## config.mk

```make
export PLATFORM = ihp-sg13g2
export DESIGN_NAME = multicycle_sequencer_flat
export DESIGN_NICKNAME = d
export VERILOG_FILES = /design/src/rtl/multicycle_sequencer_pkg.sv /design/src/rtl/multicycle_sequencer_if.sv /design/src/rtl/multicycle_sequencer_seq_wait_timer.sv /design/src/rtl/multicycle_sequencer.sv /design/src/flat_wrapper.sv
export SDC_FILE = /design/constraint.sdc
export NUM_CORES = 1
export LEC_CHECK = 0
export BUFFER_PORTS_ARGS = -buffer_cell sg13g2_buf_2
export CAP_MARGIN = 30
export CORE_MARGIN = 25
export CORE_UTILIZATION = 30
export DETAILED_ROUTE_END_ITERATION = 10
export HOLD_SLACK_MARGIN = 0.15
export PLACE_DENSITY = 0.61
export SLEW_MARGIN = 20
export SYNTH_ARGS = -nofsm -noshare
export SYNTH_HDL_FRONTEND = slang
export SYNTH_SLANG_ARGS = --single-unit
```

## constraint.sdc

```tcl
create_clock -name clk -period 2 [get_ports clk]
set_clock_uncertainty 0.2 [all_clocks]
set_input_delay 0.3 -clock clk [delete_from_list [all_inputs] [get_ports clk]]
set_output_delay 0.3 -clock clk [all_outputs]
set_load 0.05 [all_outputs]
```

## src/rtl/multicycle_sequencer_pkg.sv

```systemverilog
// Shared state and trap-cause encodings for the multi-cycle sequencer and its debug logic.
package multicycle_sequencer_pkg;

  localparam int unsigned STATE_W = 3;
  localparam int unsigned CAUSE_W = 2;

  typedef enum logic [STATE_W-1:0] {
    ST_IDLE    = 3'b000,
    ST_FETCH   = 3'b001,
    ST_DECODE  = 3'b010,
    ST_EXECUTE = 3'b011,
    ST_MEMORY  = 3'b100,
    ST_WRITE   = 3'b101,
    ST_TRAP    = 3'b110,
    ST_HALT    = 3'b111
  } state_e;

  typedef enum logic [CAUSE_W-1:0] {
    CAUSE_NONE    = 2'b00,
    CAUSE_IMEM_TO = 2'b01,
    CAUSE_DMEM_TO = 2'b10,
    CAUSE_ILLEGAL = 2'b11
  } cause_e;

  // States that wait on a memory ack and are subject to the bus timeout.
  function automatic logic is_mem_wait(input state_e s);
    return (s == ST_FETCH) || (s == ST_MEMORY);
  endfunction

endpackage

```

## src/rtl/multicycle_sequencer_if.sv

```systemverilog
// Control/handshake bundle between the sequencer and the rest of the core.
//  master: sequencer side (consumes run/stall/acks/decode flags, drives enables, reqs, debug).
//  slave : core/memory side (the mirror image).
interface multicycle_sequencer_if #(
  parameter int unsigned CNT_WIDTH = 32
);
  import multicycle_sequencer_pkg::*;

  logic                 run;
  logic                 stall;
  logic                 imem_ack;
  logic                 dmem_ack;
  logic                 need_mem;
  logic                 reg_write;
  logic                 illegal;
  logic                 trap_clear;

  logic                 if_en;
  logic                 id_en;
  logic                 exe_en;
  logic                 mem_en;
  logic                 pc_en;
  logic                 wb_en;
  logic                 imem_req;
  logic                 dmem_req;
  logic [STATE_W-1:0]   state;
  logic                 trap;
  logic [CAUSE_W-1:0]   trap_cause;
  logic [CNT_WIDTH-1:0] retired;

  modport master (
    input  run, stall, imem_ack, dmem_ack, need_mem, reg_write, illegal, trap_clear,
    output if_en, id_en, exe_en, mem_en, pc_en, wb_en, imem_req, dmem_req,
           state, trap, trap_cause, retired
  );

  modport slave (
    output run, stall, imem_ack, dmem_ack, need_mem, reg_write, illegal, trap_clear,
    input  if_en, id_en, exe_en, mem_en, pc_en, wb_en, imem_req, dmem_req,
           state, trap, trap_cause, retired
  );

endinterface

```

## src/rtl/multicycle_sequencer_seq_wait_timer.sv

```systemverilog
// Memory-wait timer: counts non-ack cycles, flags the last allowed cycle.
//  clk, rst  : clock, async active-high reset
//  clear_i   : zero the counter (takes priority over count_i)
//  count_i   : waiting on an ack this cycle
//  timeout_c : combinational; this waiting cycle is the MEM_TIMEOUT-th without an ack
module seq_wait_timer #(
  parameter int unsigned MEM_TIMEOUT = 15
) (
  input  logic clk,
  input  logic rst,
  input  logic clear_i,
  input  logic count_i,
  output logic timeout_c
);

  localparam int unsigned CNT_W = (MEM_TIMEOUT == 0) ? 1 : $clog2(MEM_TIMEOUT + 1);
  localparam int unsigned LIMIT = (MEM_TIMEOUT == 0) ? 0 : MEM_TIMEOUT - 1;

  logic [CNT_W-1:0] cnt_q;
  logic [CNT_W-1:0] cnt_d;

  // Next count: clear wins over increment.
  always_comb begin
    cnt_d = cnt_q;
    if (clear_i) begin
      cnt_d = '0;
    end else if (count_i) begin
      cnt_d = cnt_q + CNT_W'(1);
    end
  end

  always_ff @(posedge clk or posedge rst) begin
    if (rst) begin
      cnt_q <= '0;
    end else begin
      cnt_q <= cnt_d;
    end
  end

  // Only raised on a non-ack cycle, so an ack on the last cycle always wins.
  assign timeout_c = (MEM_TIMEOUT != 0) && count_i && (cnt_q == CNT_W'(LIMIT));

endmodule

```

## src/rtl/multicycle_sequencer.sv

```systemverilog
// Multi-cycle RV32 control sequencer: FETCH/DECODE/EXECUTE/[MEMORY]/WRITE with
// req/ack memory handshakes, bus timeout, illegal-instruction trap, stall and a
// retired-instruction counter.
//  clk, rst : clock, async active-high reset
//  bus      : master modport; run/stall/acks/decode flags in, stage enables,
//             memory requests, state/trap/trap_cause/retired out.
// Enables and requests are decodes of the registered state; trap_cause and
// retired are registers.
module multicycle_sequencer
  import multicycle_sequencer_pkg::*;
#(
  parameter int unsigned MEM_TIMEOUT = 15,
  parameter int unsigned CNT_WIDTH   = 32
) (
  input  logic                   clk,
  input  logic                   rst,
  multicycle_sequencer_if.master bus
);

  state_e               state_q;
  state_e               state_d;
  cause_e               cause_q;
  cause_e               cause_d;
  logic [CNT_WIDTH-1:0] retired_q;
  logic [CNT_WIDTH-1:0] retired_d;

  logic                 wait_count;
  logic                 wait_clear;
  logic                 timeout_c;

  // Count only cycles spent waiting for an ack; any transition restarts the count.
  assign wait_count = is_mem_wait(state_q) &&
                      !((state_q == ST_FETCH) ? bus.imem_ack : bus.dmem_ack);
  assign wait_clear = (state_d != state_q);

  seq_wait_timer #(
    .MEM_TIMEOUT (MEM_TIMEOUT)
  ) u_wait_timer (
    .clk       (clk),
    .rst       (rst),
    .clear_i   (wait_clear),
    .count_i   (wait_count),
    .timeout_c (timeout_c)
  );

  // Next state, trap cause and retire count.
  always_comb begin
    state_d   = state_q;
    cause_d   = cause_q;
    retired_d = retired_q;
    case (state_q)
      ST_HALT: begin
        if (bus.run) state_d = ST_IDLE;
      end
      ST_IDLE: begin
        if (bus.run) state_d = ST_FETCH;
      end
      ST_FETCH: begin
        if (bus.imem_ack) begin
          state_d = ST_DECODE;
        end else if (timeout_c) begin
          state_d = ST_TRAP;
          cause_d = CAUSE_IMEM_TO;
        end
      end
      ST_DECODE: begin
        if (!bus.stall) begin
          if (bus.illegal) begin
            state_d = ST_TRAP;
            cause_d = CAUSE_ILLEGAL;
          end else begin
            state_d = ST_EXECUTE;
          end
        end
      end
      ST_EXECUTE: begin
        if (!bus.stall) state_d = bus.need_mem ? ST_MEMORY : ST_WRITE;
      end
      ST_MEMORY: begin
        if (bus.dmem_ack) begin
          state_d = ST_WRITE;
        end else if (timeout_c) begin
          state_d = ST_TRAP;
          cause_d = CAUSE_DMEM_TO;
        end
      end
      ST_WRITE: begin
        if (!bus.stall) begin
          retired_d = retired_q + CNT_WIDTH'(1);
          state_d   = bus.run ? ST_FETCH : ST_IDLE;
        end
      end
      ST_TRAP: begin
        if (bus.trap_clear) begin
          state_d = ST_HALT;
          cause_d = CAUSE_NONE;
        end
      end
      default: state_d = ST_HALT;
    endcase
  end

  always_ff @(posedge clk or posedge rst) begin
    if (rst) begin
      state_q   <= ST_HALT;
      cause_q   <= CAUSE_NONE;
      retired_q <= '0;
    end else begin
      state_q   <= state_d;
      cause_q   <= cause_d;
      retired_q <= retired_d;
    end
  end

  // Stage enables and requests, zero latency from state.
  assign bus.if_en      = (state_q == ST_FETCH);
  assign bus.imem_req   = (state_q == ST_FETCH);
  assign bus.id_en      = (state_q == ST_DECODE)  && !bus.stall;
  assign bus.exe_en     = (state_q == ST_EXECUTE) && !bus.stall;
  assign bus.mem_en     = (state_q == ST_MEMORY);
  assign bus.dmem_req   = (state_q == ST_MEMORY);
  assign bus.pc_en      = (state_q == ST_WRITE)   && !bus.stall;
  assign bus.wb_en      = (state_q == ST_WRITE)   && !bus.stall && bus.reg_write;
  assign bus.trap       = (state_q == ST_TRAP);
  assign bus.state      = state_q;
  assign bus.trap_cause = cause_q;
  assign bus.retired    = retired_q;

endmodule

```

## src/flat_wrapper.sv

```systemverilog
// flat-port wrapper written by rule: the top's interface ports become plain ports
module multicycle_sequencer_flat import multicycle_sequencer_pkg::*;
#(
  parameter int unsigned MEM_TIMEOUT = 15,
  parameter int unsigned CNT_WIDTH   = 32
)
  (clk, rst, bus_run, bus_stall, bus_imem_ack, bus_dmem_ack, bus_need_mem, bus_reg_write, bus_illegal, bus_trap_clear, bus_if_en, bus_id_en, bus_exe_en, bus_mem_en, bus_pc_en, bus_wb_en, bus_imem_req, bus_dmem_req, bus_state, bus_trap, bus_trap_cause, bus_retired);
  multicycle_sequencer_if #(.CNT_WIDTH(CNT_WIDTH)) bus_i ();
  input  logic clk;
  input  logic rst;
  input wire logic [$bits(bus_i.run)-1:0] bus_run;
  input wire logic [$bits(bus_i.stall)-1:0] bus_stall;
  input wire logic [$bits(bus_i.imem_ack)-1:0] bus_imem_ack;
  input wire logic [$bits(bus_i.dmem_ack)-1:0] bus_dmem_ack;
  input wire logic [$bits(bus_i.need_mem)-1:0] bus_need_mem;
  input wire logic [$bits(bus_i.reg_write)-1:0] bus_reg_write;
  input wire logic [$bits(bus_i.illegal)-1:0] bus_illegal;
  input wire logic [$bits(bus_i.trap_clear)-1:0] bus_trap_clear;
  output wire logic [$bits(bus_i.if_en)-1:0] bus_if_en;
  output wire logic [$bits(bus_i.id_en)-1:0] bus_id_en;
  output wire logic [$bits(bus_i.exe_en)-1:0] bus_exe_en;
  output wire logic [$bits(bus_i.mem_en)-1:0] bus_mem_en;
  output wire logic [$bits(bus_i.pc_en)-1:0] bus_pc_en;
  output wire logic [$bits(bus_i.wb_en)-1:0] bus_wb_en;
  output wire logic [$bits(bus_i.imem_req)-1:0] bus_imem_req;
  output wire logic [$bits(bus_i.dmem_req)-1:0] bus_dmem_req;
  output wire logic [$bits(bus_i.state)-1:0] bus_state;
  output wire logic [$bits(bus_i.trap)-1:0] bus_trap;
  output wire logic [$bits(bus_i.trap_cause)-1:0] bus_trap_cause;
  output wire logic [$bits(bus_i.retired)-1:0] bus_retired;
  assign bus_i.run = bus_run;
  assign bus_i.stall = bus_stall;
  assign bus_i.imem_ack = bus_imem_ack;
  assign bus_i.dmem_ack = bus_dmem_ack;
  assign bus_i.need_mem = bus_need_mem;
  assign bus_i.reg_write = bus_reg_write;
  assign bus_i.illegal = bus_illegal;
  assign bus_i.trap_clear = bus_trap_clear;
  assign bus_if_en = bus_i.if_en;
  assign bus_id_en = bus_i.id_en;
  assign bus_exe_en = bus_i.exe_en;
  assign bus_mem_en = bus_i.mem_en;
  assign bus_pc_en = bus_i.pc_en;
  assign bus_wb_en = bus_i.wb_en;
  assign bus_imem_req = bus_i.imem_req;
  assign bus_dmem_req = bus_i.dmem_req;
  assign bus_state = bus_i.state;
  assign bus_trap = bus_i.trap;
  assign bus_trap_cause = bus_i.trap_cause;
  assign bus_retired = bus_i.retired;
  multicycle_sequencer #(.MEM_TIMEOUT(MEM_TIMEOUT), .CNT_WIDTH(CNT_WIDTH)) u_core (.clk(clk), .rst(rst), .bus(bus_i));
endmodule
```

After elaboration in Yosys (flattened, before gate mapping)
Index checks and enable logic that the tools add are counted.

word-level totals
  bits in registers = 41
  bits of input ports = 10

cells by class
  add/sub/neg operators = 2
  equal/unequal tests = 16
  multiplexer cells = 24
  bitwise logic cells = 1
  reduce and logical (&&, ||, !) cells = 14

operators with widths
  cell                   count
  $add 32x1->32 const B  1
  $mux 3                 10
  $pmux 3 s8             1
  $mux 2                 7
  $eq 3x3->1 const B     4
  $ne 2x2->1 const B     5
  $mux 4                 2
  $pmux 2 s4             1
  $reduce_and 8->1       1
  $eq 3x2->1 const B     2
  $logic_and 1x1->1      6
  $add 4x1->4 const B    1
  $eq 4x4->1 const B     1
  $ne 2x1->1 const B     2
  $reduce_bool 4->1      1
  $eq 3x1->1 const B     1
  $logic_not 3->1        1
  $mux 1                 3
  $ne 3x3->1             1
  $logic_not 1->1        2
  $reduce_and 2->1       1
  $reduce_bool 2->1      1
  $logic_or 1x1->1       1
  $not 1->1              1

Depth between registers and ports, before layout
Gate-level depths: netlist of run 1.

  depth after elaboration = 10
  depth in mapped cells = 7

By module
A second synthesis of run 1 with hierarchy kept.

unflattened totals
  cell total of the unflattened synthesis = 208
  area total of the unflattened synthesis = 3753.9 µm²

by module, submodules not included
  module                times used  cells an instance  area an instance (µm²)  sequential area each (µm²)
  multicycle_sequencer  1           189                3414.6                  1812.6
  seq_wait_timer        1           19                 339.3                   196.0

Worst setup path after synthesis of run 1
Ideal clock, no wire load.

  path kind = reg2out
  start point = register u_core.state_q[1], in the netlist u_core.bus.state[1]
  end point = output port bus_imem_req
  arrival time = 1.349 ns
  required time = 1.500 ns
  setup slack = 0.151 ns
  stages on the path, launching flop included = 5
  path buffers = 2
  path through = dfrbpq_1 buf_4 inv_1 nor3_1 buf_1

between the ends
  longest elaborated chain between the ends = 1

ends and longest elaborated chain
  what                      RTL line                     text
  start: declaration        multicycle_sequencer.sv:20   state_e state_q;
  start signal: assignment  multicycle_sequencer.sv:109  state_q <= state_d;
  $eq 3x1->1                -
  end: declaration          flat_wrapper.sv:25           output wire logic [$bits(bus_i.imem_req)-1:0] bus_imem_req;

No other way between the ends.

Worst setup path after layout of run 1
  start point = register u_core.state_q[0], in the netlist u_core.bus.state[0]
  end point = register u_core.cause_q[1], in the netlist u_core.bus.trap_cause[1]

between the ends
  longest elaborated chain between the ends = 7

ends and longest elaborated chain
  what                               RTL line                                                                                text
  $eq 3x1->1                         multicycle_sequencer_pkg.sv:27, multicycle_sequencer.sv:33, multicycle_sequencer.sv:51
  $mux 1                             multicycle_sequencer.sv:33                                                              !((state_q == ST_FETCH) ? bus.imem_ack : bus.dmem_ack);
  $logic_not 1->1                    multicycle_sequencer.sv:33
  $logic_and 1x1->1                  multicycle_sequencer.sv:32                                                              assign wait_count = is_mem_wait(state_q) &&
  $logic_and 1x1->1                  multicycle_sequencer_seq_wait_timer.sv:41                                               assign timeout_c = (MEM_TIMEOUT != 0) && count_i && (cnt_q == CNT_W'(LIMIT));
  $ne 2x1->1 (no source line)        -
  $reduce_and 8->1 (no source line)  -
  end signal: assignment             multicycle_sequencer.sv:110                                                             cause_q <= cause_d;
  end: declaration                   multicycle_sequencer.sv:22                                                              cause_e cause_q;

Several ways; a longest one is shown, not always the timed one.
A chain may end at the register's enable or synchronous reset.

==> metrics.cfg, run 1 <==
[status]
status = completed

[place]
routabilityCongestion = 0.543
hpwl_um = 6120
place.port_buffers = 55
placed_area_um2 = 4370
place_inst = 274

[layout]
final_cells = 330
syn_to_final_growth_pct = 34.1
layout.nets = 335
final_area_um2 = 5170
drive_above_1_share_pct = 20.9
n_antenna_cell = 0
nFillCells = 796

[route]
wire_per_inst_um = 25.5
antenna_left = 0
drtPass1Iterations = 4
vias = 1820
drt-total-wl_um = 8420
drt_iter0_drc = 77
vias_per_cell = 5.52
drc = 0

[worst_setup_path]
path_max_fanout = 8
crit_path_top_delay_cell = dlygate4sd3_1
cpPeakStageDelay_ns = 0.39
worst_ep_required_time_ns = 1.91
startpoint = u_core.bus.state[0]$_DFF_PP1_
crit_chain = buf_1 -> buf_1 -> nand2_1 -> or4_1 -> a22oi_1 -> o21ai_1 -> a221oi_1 -> dlygate4sd3_1
arrival_ns = 1.79
cp_common_cell = buf_1
startpoint_type = flip-flop
end_kind = flip-flop
r2r_setup_slack_ns = 0.12
critPathKind = flip-flop to flip-flop
r2r_cells = 8
r2r_end = u_core.bus.trap_cause[1]$_DFFE_PP0P_
r2r_start = u_core.bus.state[0]$_DFF_PP1_

[sta]
post-route-period-util_pct = 93.9
tightestPinTransition_ns = 0.249
min_period_ns = 1.88
final-setup-viol-count = 0
fmax_mhz = 532
slew_headroom_pct = 90.1
rsz0062_at_grt = no
drv_fanout = 0
slew_violations = 0
finalHoldViolations = 0
setup_tns_ns = 0

[grt]
grt_remaining_overflow = 0
grt_use_total_pct = 4.41
metal2_usage_pct = 10.3
grt_pass1_wl_um = 13000
grt_busiest_layer = Metal2
grt_use_metal3_pct = 7.59
antenna_found_initial = 0
grt_pass1_vias = 1991
grt_max_degree = 9
gr-usage-metal4_pct = 0

[yosys]
synth_nets = 223
syn_area_per_cell_um2 = 18.1
synth.most_common_cell = dfrbpq_1
synthXorXnorAreaFrac_pct = 13.6
yosysWarnings = 1
synth_cell_type_count = 31
synth.area.mux_share_pct = 1.41
synth_seq_cells = 41
synth_comb_area_leader = simple AND/OR/NAND/NOR gates
yosys-top-cells-count = dfrbpq_1, xnor2_1, nor2_1, nand2_1
yosys.area.top_type_share_pct = 52.1
netlist_area_um2 = 3850
synthSimpleGateAreaFrac_pct = 23.2
synth_compound_area_share_pct = 6.17
synth-seq-area-share_pct = 52.1
synth.area.top_cells = dfrbpq_1, xnor2_1, xor2_1, nand4_1, nor2_1
synth_ff_type = dfrbpq_1
netlist_instances = 213
yosys.area.top_type = dfrbpq_1

[clock_network]
htree_levels = 3
insertion_delay_ns = 0.23
clockBufferDepth = 2
clk_pin_slew_ns = 0.04
cts_root_buffer = buf_4
cts_buffers = 9
post_cts.resized_instances = 0
cts_tree = done
clkSinkCount = 41

[worst_hold_path]
min_to = u_core.bus.retired[14]$_DFFE_PP0P_
hold_path_startpoint = u_core.bus.retired[14]$_DFFE_PP0P_
hp-class = flip-flop to flip-flop
whs_path_depth = 1

[floorplan]
fp.dieW_um = 163
core_um2 = 12400
initial_utilization_pct = 31.2
rows = 29
pin_count = 56
die_area_um2 = 26700
well_tap_count = 0
die_y_um = 163

[pwr]
power.leakage_nw = 473
peakVddDrop_mv = 2.77
cellPowerDensity_nw_per_um2 = 505

[flow_run]
drv_cap = 0

[per-layer routing]
| layer | vias to the layer above | routed length [um] |
|---|---|---|
| Metal1 | 999 | - |
| Metal2 | 807 | 4380 |
| Metal3 | 14 | 4010 |
| Metal4 | 0 | 30 |
| Metal5 | - | 0 |
[flip-flops by register name (all words and copies together), names as in the netlist]
| register | flops |
|---|---|
| u_core.u_wait_timer.cnt_q | 4 |
| u_core.bus.retired | 32 |
| u_core.bus.state | 3 |
| u_core.bus.trap_cause | 2 |
[cells in the final DEF (no fill, tap or decap)]
master,instances
dlygate4sd3_1,37
nor2_1,14
or4_1,3
nand2b_1,6
xor2_1,10
nand4_1,10
mux2_1,3
a221oi_1,4
nor3_1,6
nand2b_2,1
a21oi_1,7
and2_1,10
nor4_2,1
nand2_1,12
nor2b_1,3
buf_2,55
inv_1,18
nor4_1,5
o21ai_1,5
nor2_2,1
or2_1,3
buf_4,9
or3_1,1
nand3_1,11
dfrbpq_1,41
and4_1,1
nor3_2,2
xnor2_1,26
a21o_1,3
buf_1,16
and3_1,3
a22oi_1,3
[how the worst max path moves through the flow]
stage | endpoint | slack [ns]
after CTS | u_core.bus.retired[26]$_DFFE_PP0P_ | 0.13
after global routing | u_core.bus.trap_cause[1]$_DFFE_PP0P_ | 0.01
final | u_core.bus.trap_cause[1]$_DFFE_PP0P_ | 0.12
after detailed placement | u_core.bus.retired[31]$_DFFE_PP0P_ | 0.32
after floorplan | bus_imem_req | 0.15
after global placement | u_core.bus.retired[31]$_DFFE_PP0P_ | 0.37
[critical path, delay by kind of cell (launching register included)]
family,cells,cell delay [ns]
AO/OA/AOI/OAI,3,0.33
flip-flops,1,0.20
AND/OR/NAND/NOR,2,0.28
buffers and inverters,3,0.75
[per-stage QoR]
| stage | hold slack [ns] | util [%] | worst slack (ns) | total power [mW] |
|---|---|---|---|---|
| after floorplan | 0.115 | - | 0.151 | 1.95 |
| after global placement | 0.0792 | 35.3 | 0.368 | 2.16 |
| after detailed placement | 0.0824 | 35.3 | 0.322 | 2.16 |
| after CTS | 0.151 | 41.6 | 0.133 | 2.62 |
| after global routing | 0.178 | 41.8 | 0.0107 | 2.75 |
| final | 0.150 | 41.8 | 0.122 | 2.61 |
[kinds of logic (layout without fill, tap and decap cells)]
logic type / count (synthesis) / count (layout)
AO/OA/AOI/OAI: 22 / 22
flip-flops: 41 / 41
multiplexers: 3 / 3
XOR/XNOR: 36 / 36
AND/OR/NAND/NOR: 93 / 93
buffers and inverters: 18 / 135
[final cells by class]
| type | instances | area [um^2] | area share (%) |
|---|---|---|---|
| clock buffers | 9 | 131 | 2.53 |
| clock inverters | 7 | 38.1 | 0.738 |
| inverters | 11 | 59.9 | 1.16 |
| multi-input cells | 154 | 1710 | 33.1 |
| flip-flops and latches | 41 | 2010 | 38.9 |
| repair buffers | 108 | 1220 | 23.6 |
[report_power, final]
group          internal [mW]  total, mW  switching [mW]
sequential              1.26       1.32          0.0664
clock                  0.176      0.366           0.190
combinational          0.342      0.918           0.575
total                   1.77       2.61           0.832
[timing repair]
action / 4_1_cts / 5_1_grt
endpoints found under the hold margin: 32 / 0
setup buffers: 0 / 3
hold buffers: 37 / 0
endpoints found under the setup margin: 0 / 1
No activity file was read; power rests on OpenSTA's default activity.
==> run 2, diff against run 1 <==
--- a/config.mk
+++ b/config.mk
@@ -12,6 +12,7 @@
 export DETAILED_ROUTE_END_ITERATION = 10
 export HOLD_SLACK_MARGIN = 0.15
 export PLACE_DENSITY = 0.61
+export RECOVER_POWER = 50
 export SLEW_MARGIN = 20
 export SYNTH_ARGS = -nofsm -noshare
 export SYNTH_HDL_FRONTEND = slang
==> metrics.cfg, run 2 (same netlist as run 1, synthesis figures left out) <==
[status]
status = completed

[sta]
slew_headroom_pct = 90.1
min_period_ns = 1.92
final-setup-viol-count = 0
drv_fanout = 0
setup_ws_ns = 0.0783
finalHoldViolations = 0
post-route-period-util_pct = 96.1
tightestPinTransition_ns = 0.249
worst_hold_slack_ns = 0.150
fmax_mhz = 520
setup_tns_ns = 0
slew_violations = 0

[layout]
final_common_cell = dfrbpq_1
finish.utilization_pct = 41.4
final_cell_mix = dfrbpq_1, buf_1, dlygate4sd3_1
drive_above_1_share_pct = 13.9
layout.nets = 335
n_antenna_cell = 0
final_area_um2 = 5120
syn_to_final_growth_pct = 32.9
largest_reg_flops = 32

[worst_setup_path]
path_max_fanout = 6
cpPeakStageDelay_ns = 0.39
r2r_setup_slack_ns = 0.08
critPathKind = flip-flop to flip-flop
r2r_end = u_core.bus.retired[26]$_DFFE_PP0P_
crit_chain = nand2b_1 -> or4_1 -> nor3_2 -> nand3_1 -> xnor2_1 -> dlygate4sd3_1
startpoint_type = flip-flop
crit_path_top_delay_cell = dlygate4sd3_1
arrival_ns = 1.84
end_kind = flip-flop
r2r_cells = 6
worst_ep_required_time_ns = 1.91
r2r_start = u_core.bus.state[1]$_DFF_PP1_

[grt]
grt_pass1_vias = 1991
grt_pass1_wl_um = 13000
grt_remaining_overflow = 0
grt_max_degree = 9
grt_use_total_pct = 4.41
antenna_found_initial = 0

[floorplan]
die_area_um2 = 26700
core_um2 = 12400
well_tap_count = 0
pin_count = 56
die_y_um = 163
rows = 29
fp.dieW_um = 163
initial_utilization_pct = 31.2

[route]
drc = 0
drt-total-wl_um = 8400
vias_per_cell = 5.54
drtPass1Iterations = 4
antenna_left = 0
vias = 1828
drt_iter0_drc = 95
wire_per_inst_um = 25.4

[clock_network]
post_cts.resized_instances = 0
htree_levels = 3
cts_buffers = 9
insertion_delay_ns = 0.23
clkSinkCount = 41
cts_tree = done
cts_root_buffer = buf_4
clockBufferDepth = 2
clk_pin_slew_ns = 0.05

[pwr]
power.leakage_nw = 475
cellPowerDensity_nw_per_um2 = 506
peakVddDrop_mv = 2.86

[worst_hold_path]
whs_path_depth = 1
hp-class = flip-flop to flip-flop
hold_path_startpoint = u_core.bus.retired[14]$_DFFE_PP0P_
min_to = u_core.bus.retired[14]$_DFFE_PP0P_

[place]
pre_cts_slack_ns = 0.322
routabilityCongestion = 0.543
place.port_buffers = 55
placed_area_um2 = 4370
hpwl_um = 6120

[flow_run]
drv_cap = 0

-- run 2: cell types whose count changed in the layout (fill, tap and decap cells not counted) --
cell,previous run,this run
buf_1,16,38
nand2b_1,6,7
nand2b_2,1,0
buf_2,55,33
-- run 2: worst max-delay path: cells and delay by family (launching register included) --
family        cells  cell delay (ns)
buf+inv           1             0.39
flops             1             0.24
xor+xnor          1             0.13
simple gates      4             0.84
-- run 2: final cells by class --
class,count,area (um^2)
fill,797,7240
sequential,41,2010
multi-input combinational,154,1700
timing repair buffer,108,1180
clock buffer,9,131
inverter,11,59.9
clock inverter,7,38.1
-- run 2: layer usage --
| metal | wire length [um] | global-route usage, % |
|---|---|---|
| Metal4 | 33 | 0 |
| Metal5 | 0 | 0 |
| Metal2 | 4360 | 10.3 |
| Metal3 | 4000 | 7.59 |
-- run 2: stage by stage --
step           total power, mW  instances
3_3_place_gp              2.16        274
4_1_cts                   2.62        327
2_1_floorplan             1.95        213
3_5_place_dp              2.16        274
5_1_grt                   2.73        330
6_report                  2.59        330
-- run 2: how the worst max path moves through the flow --
| stage | startpoint | to | slack [ns] | cells after the start |
|---|---|---|---|---|
| global placement | bus_stall | u_core.bus.retired[31]$_DFFE_PP0P_ | 0.37 | 6 |
| global route | u_core.bus.state[1]$_DFF_PP1_ | u_core.bus.retired[26]$_DFFE_PP0P_ | -0.01 | 6 |
| floorplan | u_core.bus.state[1]$_DFF_PP1_ | bus_imem_req | 0.15 | 4 |
| finish | u_core.bus.state[1]$_DFF_PP1_ | u_core.bus.retired[26]$_DFFE_PP0P_ | 0.08 | 6 |
| CTS | u_core.bus.retired[2]$_DFFE_PP0P_ | u_core.bus.retired[26]$_DFFE_PP0P_ | 0.13 | 6 |
| detailed placement | bus_stall | u_core.bus.retired[31]$_DFFE_PP0P_ | 0.32 | 6 |
-- run 2: timing repair --
action / CTS / global route
setup endpoints to repair: 0 / 1
hold endpoints to repair: 32 / 0
hold buffers: 37 / 0
setup buffers: 0 / 3
-- run 2: power by group --
group | total (mW) | internal, mW | switching, mW
clock | 0.366 | 0.176 | 0.190
combinational | 0.905 | 0.330 | 0.574
sequential | 1.32 | 1.26 | 0.0654
==> run 3, diff against run 2 <==
--- a/config.mk
+++ b/config.mk
@@ -5,6 +5,7 @@
 export SDC_FILE = /design/constraint.sdc
 export NUM_CORES = 1
 export LEC_CHECK = 0
+export ABC_AREA = 1
 export BUFFER_PORTS_ARGS = -buffer_cell sg13g2_buf_2
 export CAP_MARGIN = 30
 export CORE_MARGIN = 25
==> metrics.cfg, run 3 <==
[worst_setup_path]
arrival_ns = 1.72
r2r_end = u_core.bus.retired[31]$_DFFE_PP0P_
startpoint_type = flip-flop
crit_path_top_delay_cell = nand4_1
end_kind = flip-flop
path_max_fanout = 4
r2r_cells = 8
crit_family = simple AND/OR/NAND/NOR gates
worst-path-buf-inv = 0
r2r_start = u_core.bus.retired[1]$_DFFE_PP0P_
r2r_setup_slack_ns = 0.19
critPathKind = flip-flop to flip-flop
crit_chain = nand2_1 -> nor2_1 -> nand4_1 -> nor3_1 -> nand3_1 -> nor3_1 -> nand2_1 -> xnor2_1
worst_ep_required_time_ns = 1.91
cpPeakStageDelay_ns = 0.25

[layout]
seqCellArea_um2 = 2010
layout.nets = 347
largest_reg_flops = 32
syn_to_final_growth_pct = 36.1
drive_above_1_share_pct = 14.0
final_cell_mix = dfrbpq_1, inv_1, dlygate4sd3_1
multi_input_comb_area_um2 = 1450
n_antenna_cell = 0
final_common_cell = dfrbpq_1
nFillCells = 764

[yosys]
synth-seq-area-share_pct = 54.6
yosys.area.top_type = dfrbpq_1
yosys-top-cells-count = dfrbpq_1, inv_1, nand2_1, nor2_1, xnor2_1
synth_ff_type = dfrbpq_1
netlist_area_um2 = 3680
netlist_instances = 224
yosys.area.top_type_share_pct = 54.6
synth_nets = 234
synth_seq_cells = 41
synth.most_common_cell = dfrbpq_1
synth.area.top_cells = dfrbpq_1, xnor2_1, nand2_1, nor2_1, inv_1
yosysWarnings = 1
synth_cell_type_count = 23
syn_area_per_cell_um2 = 16.4

[floorplan]
die_area_um2 = 25800
pin_count = 56
well_tap_count = 0
core_um2 = 11600
rows = 28
initial_utilization_pct = 31.6
fp.dieW_um = 161
die_y_um = 161

[route]
drtPass1Iterations = 4
drt-total-wl_um = 8020
drt_iter0_drc = 116
wire_per_inst_um = 23.5
vias_per_cell = 5.20
vias = 1778
antenna_left = 0
drc = 0

[grt]
grt_pass1_vias = 1945
grt_use_total_pct = 4.49
antenna_found_initial = 0
grt_remaining_overflow = 0
grt_max_degree = 9
grt_pass1_wl_um = 13000

[pwr]
peakVddDrop_mv = 5.03
cellPowerDensity_nw_per_um2 = 484
power.leakage_nw = 434

[clock_network]
insertion_delay_ns = 0.23
clockBufferDepth = 2
clkSinkCount = 41
cts_buffers = 9
cts_tree = done
clk_pin_slew_ns = 0.04
cts_root_buffer = buf_4
post_cts.resized_instances = 0
htree_levels = 3

[sta]
worst_hold_slack_ns = 0.154
finalHoldViolations = 0
post-route-period-util_pct = 90.3
setup_tns_ns = 0
drv_fanout = 0
fmax_mhz = 553
slew_headroom_pct = 89.3
slew_violations = 0
min_period_ns = 1.81
rsz0062_at_grt = no
tightestPinTransition_ns = 0.267
final-setup-viol-count = 0

[place]
hpwl_um = 6060
place.port_buffers = 55
routabilityCongestion = 0.506

[worst_hold_path]
min_to = u_core.bus.retired[9]$_DFFE_PP0P_
hold_path_startpoint = u_core.bus.retired[9]$_DFFE_PP0P_
whs_path_depth = 2
hp-class = flip-flop to flip-flop

[flow_run]
drv_cap = 0

[status]
status = completed

[run 3: cell types whose count changed in the layout (fill, tap and decap cells not counted), moves of 4 or more]
cell,delta
and2_1,-9
a21oi_1,+4
nor3_1,+5
xnor2_1,-8
nand2_1,+13
buf_1,-5
nor2b_1,+5
nor4_1,-5
inv_1,+21
nor2_1,+11
nand2b_1,-4
[run 3: power by group]
group	total [mW]	internal (mW)	switching [mW]
registers	1.30	1.23	0.0629
clock network	0.370	0.176	0.194
logic	0.760	0.260	0.499
total	2.43	1.67	0.756
[run 3: stage by stage]
stage	area, um^2	std cells	power, mW	setup slack (ns)	utilization (%)
after floorplan	3680	224	1.80	0.000213	-
after global placement	4230	286	2.00	0.191	36.4
after detailed placement	4230	286	2.01	0.147	36.4
after CTS	5040	341	2.45	0.150	43.3
after global routing	5010	342	2.57	0.0495	43.1
final	5010	342	2.43	0.193	43.1
[run 3: timing repair]
action | CTS | global route
endpoints found under the hold margin | 34 | 0
hold buffers | 39 | 0
endpoints found under the setup margin | 0 | 2
setup buffers | 0 | 1
[run 3: cell families (layout without fill, tap and decap cells)]
kind of cell,Yosys count,in the layout,share of synthesized area (%)
XOR/XNOR,27,27,10.7
AND/OR/NAND/NOR,99,99,23.3
buffers and inverters,37,155,6.11
AO/OA/AOI/OAI,20,20,5.33
flip-flops,41,41,54.6
[run 3: final cells by class]
class | count | area share, %
clock inverters | 7 | 0.761
repair buffers | 105 | 23.6
flip-flops and latches | 41 | 40.1
inverters | 34 | 4.06
clock buffers | 9 | 2.61
multi-input cells | 146 | 28.9
[run 3: worst reg2reg max path, stage delays in order (launching register included)]
cell      delay [ns]
dfrbpq_1        0.21
nand2_1         0.06
nor2_1          0.13
nand4_1         0.25
nor3_1          0.21
nand3_1         0.19
nor3_1          0.23
nand2_1         0.10
xnor2_1         0.10
[run 3: metal layers]
metal	up-vias	track usage (%)	routed length [um]
Metal5	-	0	0
Metal4	0	0	12
Metal3	5	7.01	3570
Metal2	786	11.4	4440
Metal1	987	-	-
[run 3: worst max-delay path by stage]
stage | depth (start not counted) | start | slack (ns) | to
after floorplan | 9 | u_core.bus.state[1]$_DFF_PP1_ | 0.0002 | u_core.bus.retired[23]$_DFFE_PP0P_
after global routing | 8 | u_core.bus.retired[1]$_DFFE_PP0P_ | 0.05 | u_core.bus.retired[31]$_DFFE_PP0P_
after global placement | 9 | u_core.bus.retired[2]$_DFFE_PP0P_ | 0.19 | u_core.bus.retired[23]$_DFFE_PP0P_
after CTS | 9 | u_core.bus.retired[7]$_DFFE_PP0P_ | 0.15 | u_core.bus.retired[23]$_DFFE_PP0P_
final | 8 | u_core.bus.retired[1]$_DFFE_PP0P_ | 0.19 | u_core.bus.retired[31]$_DFFE_PP0P_
after detailed placement | 9 | u_core.bus.retired[2]$_DFFE_PP0P_ | 0.15 | u_core.bus.retired[23]$_DFFE_PP0P_
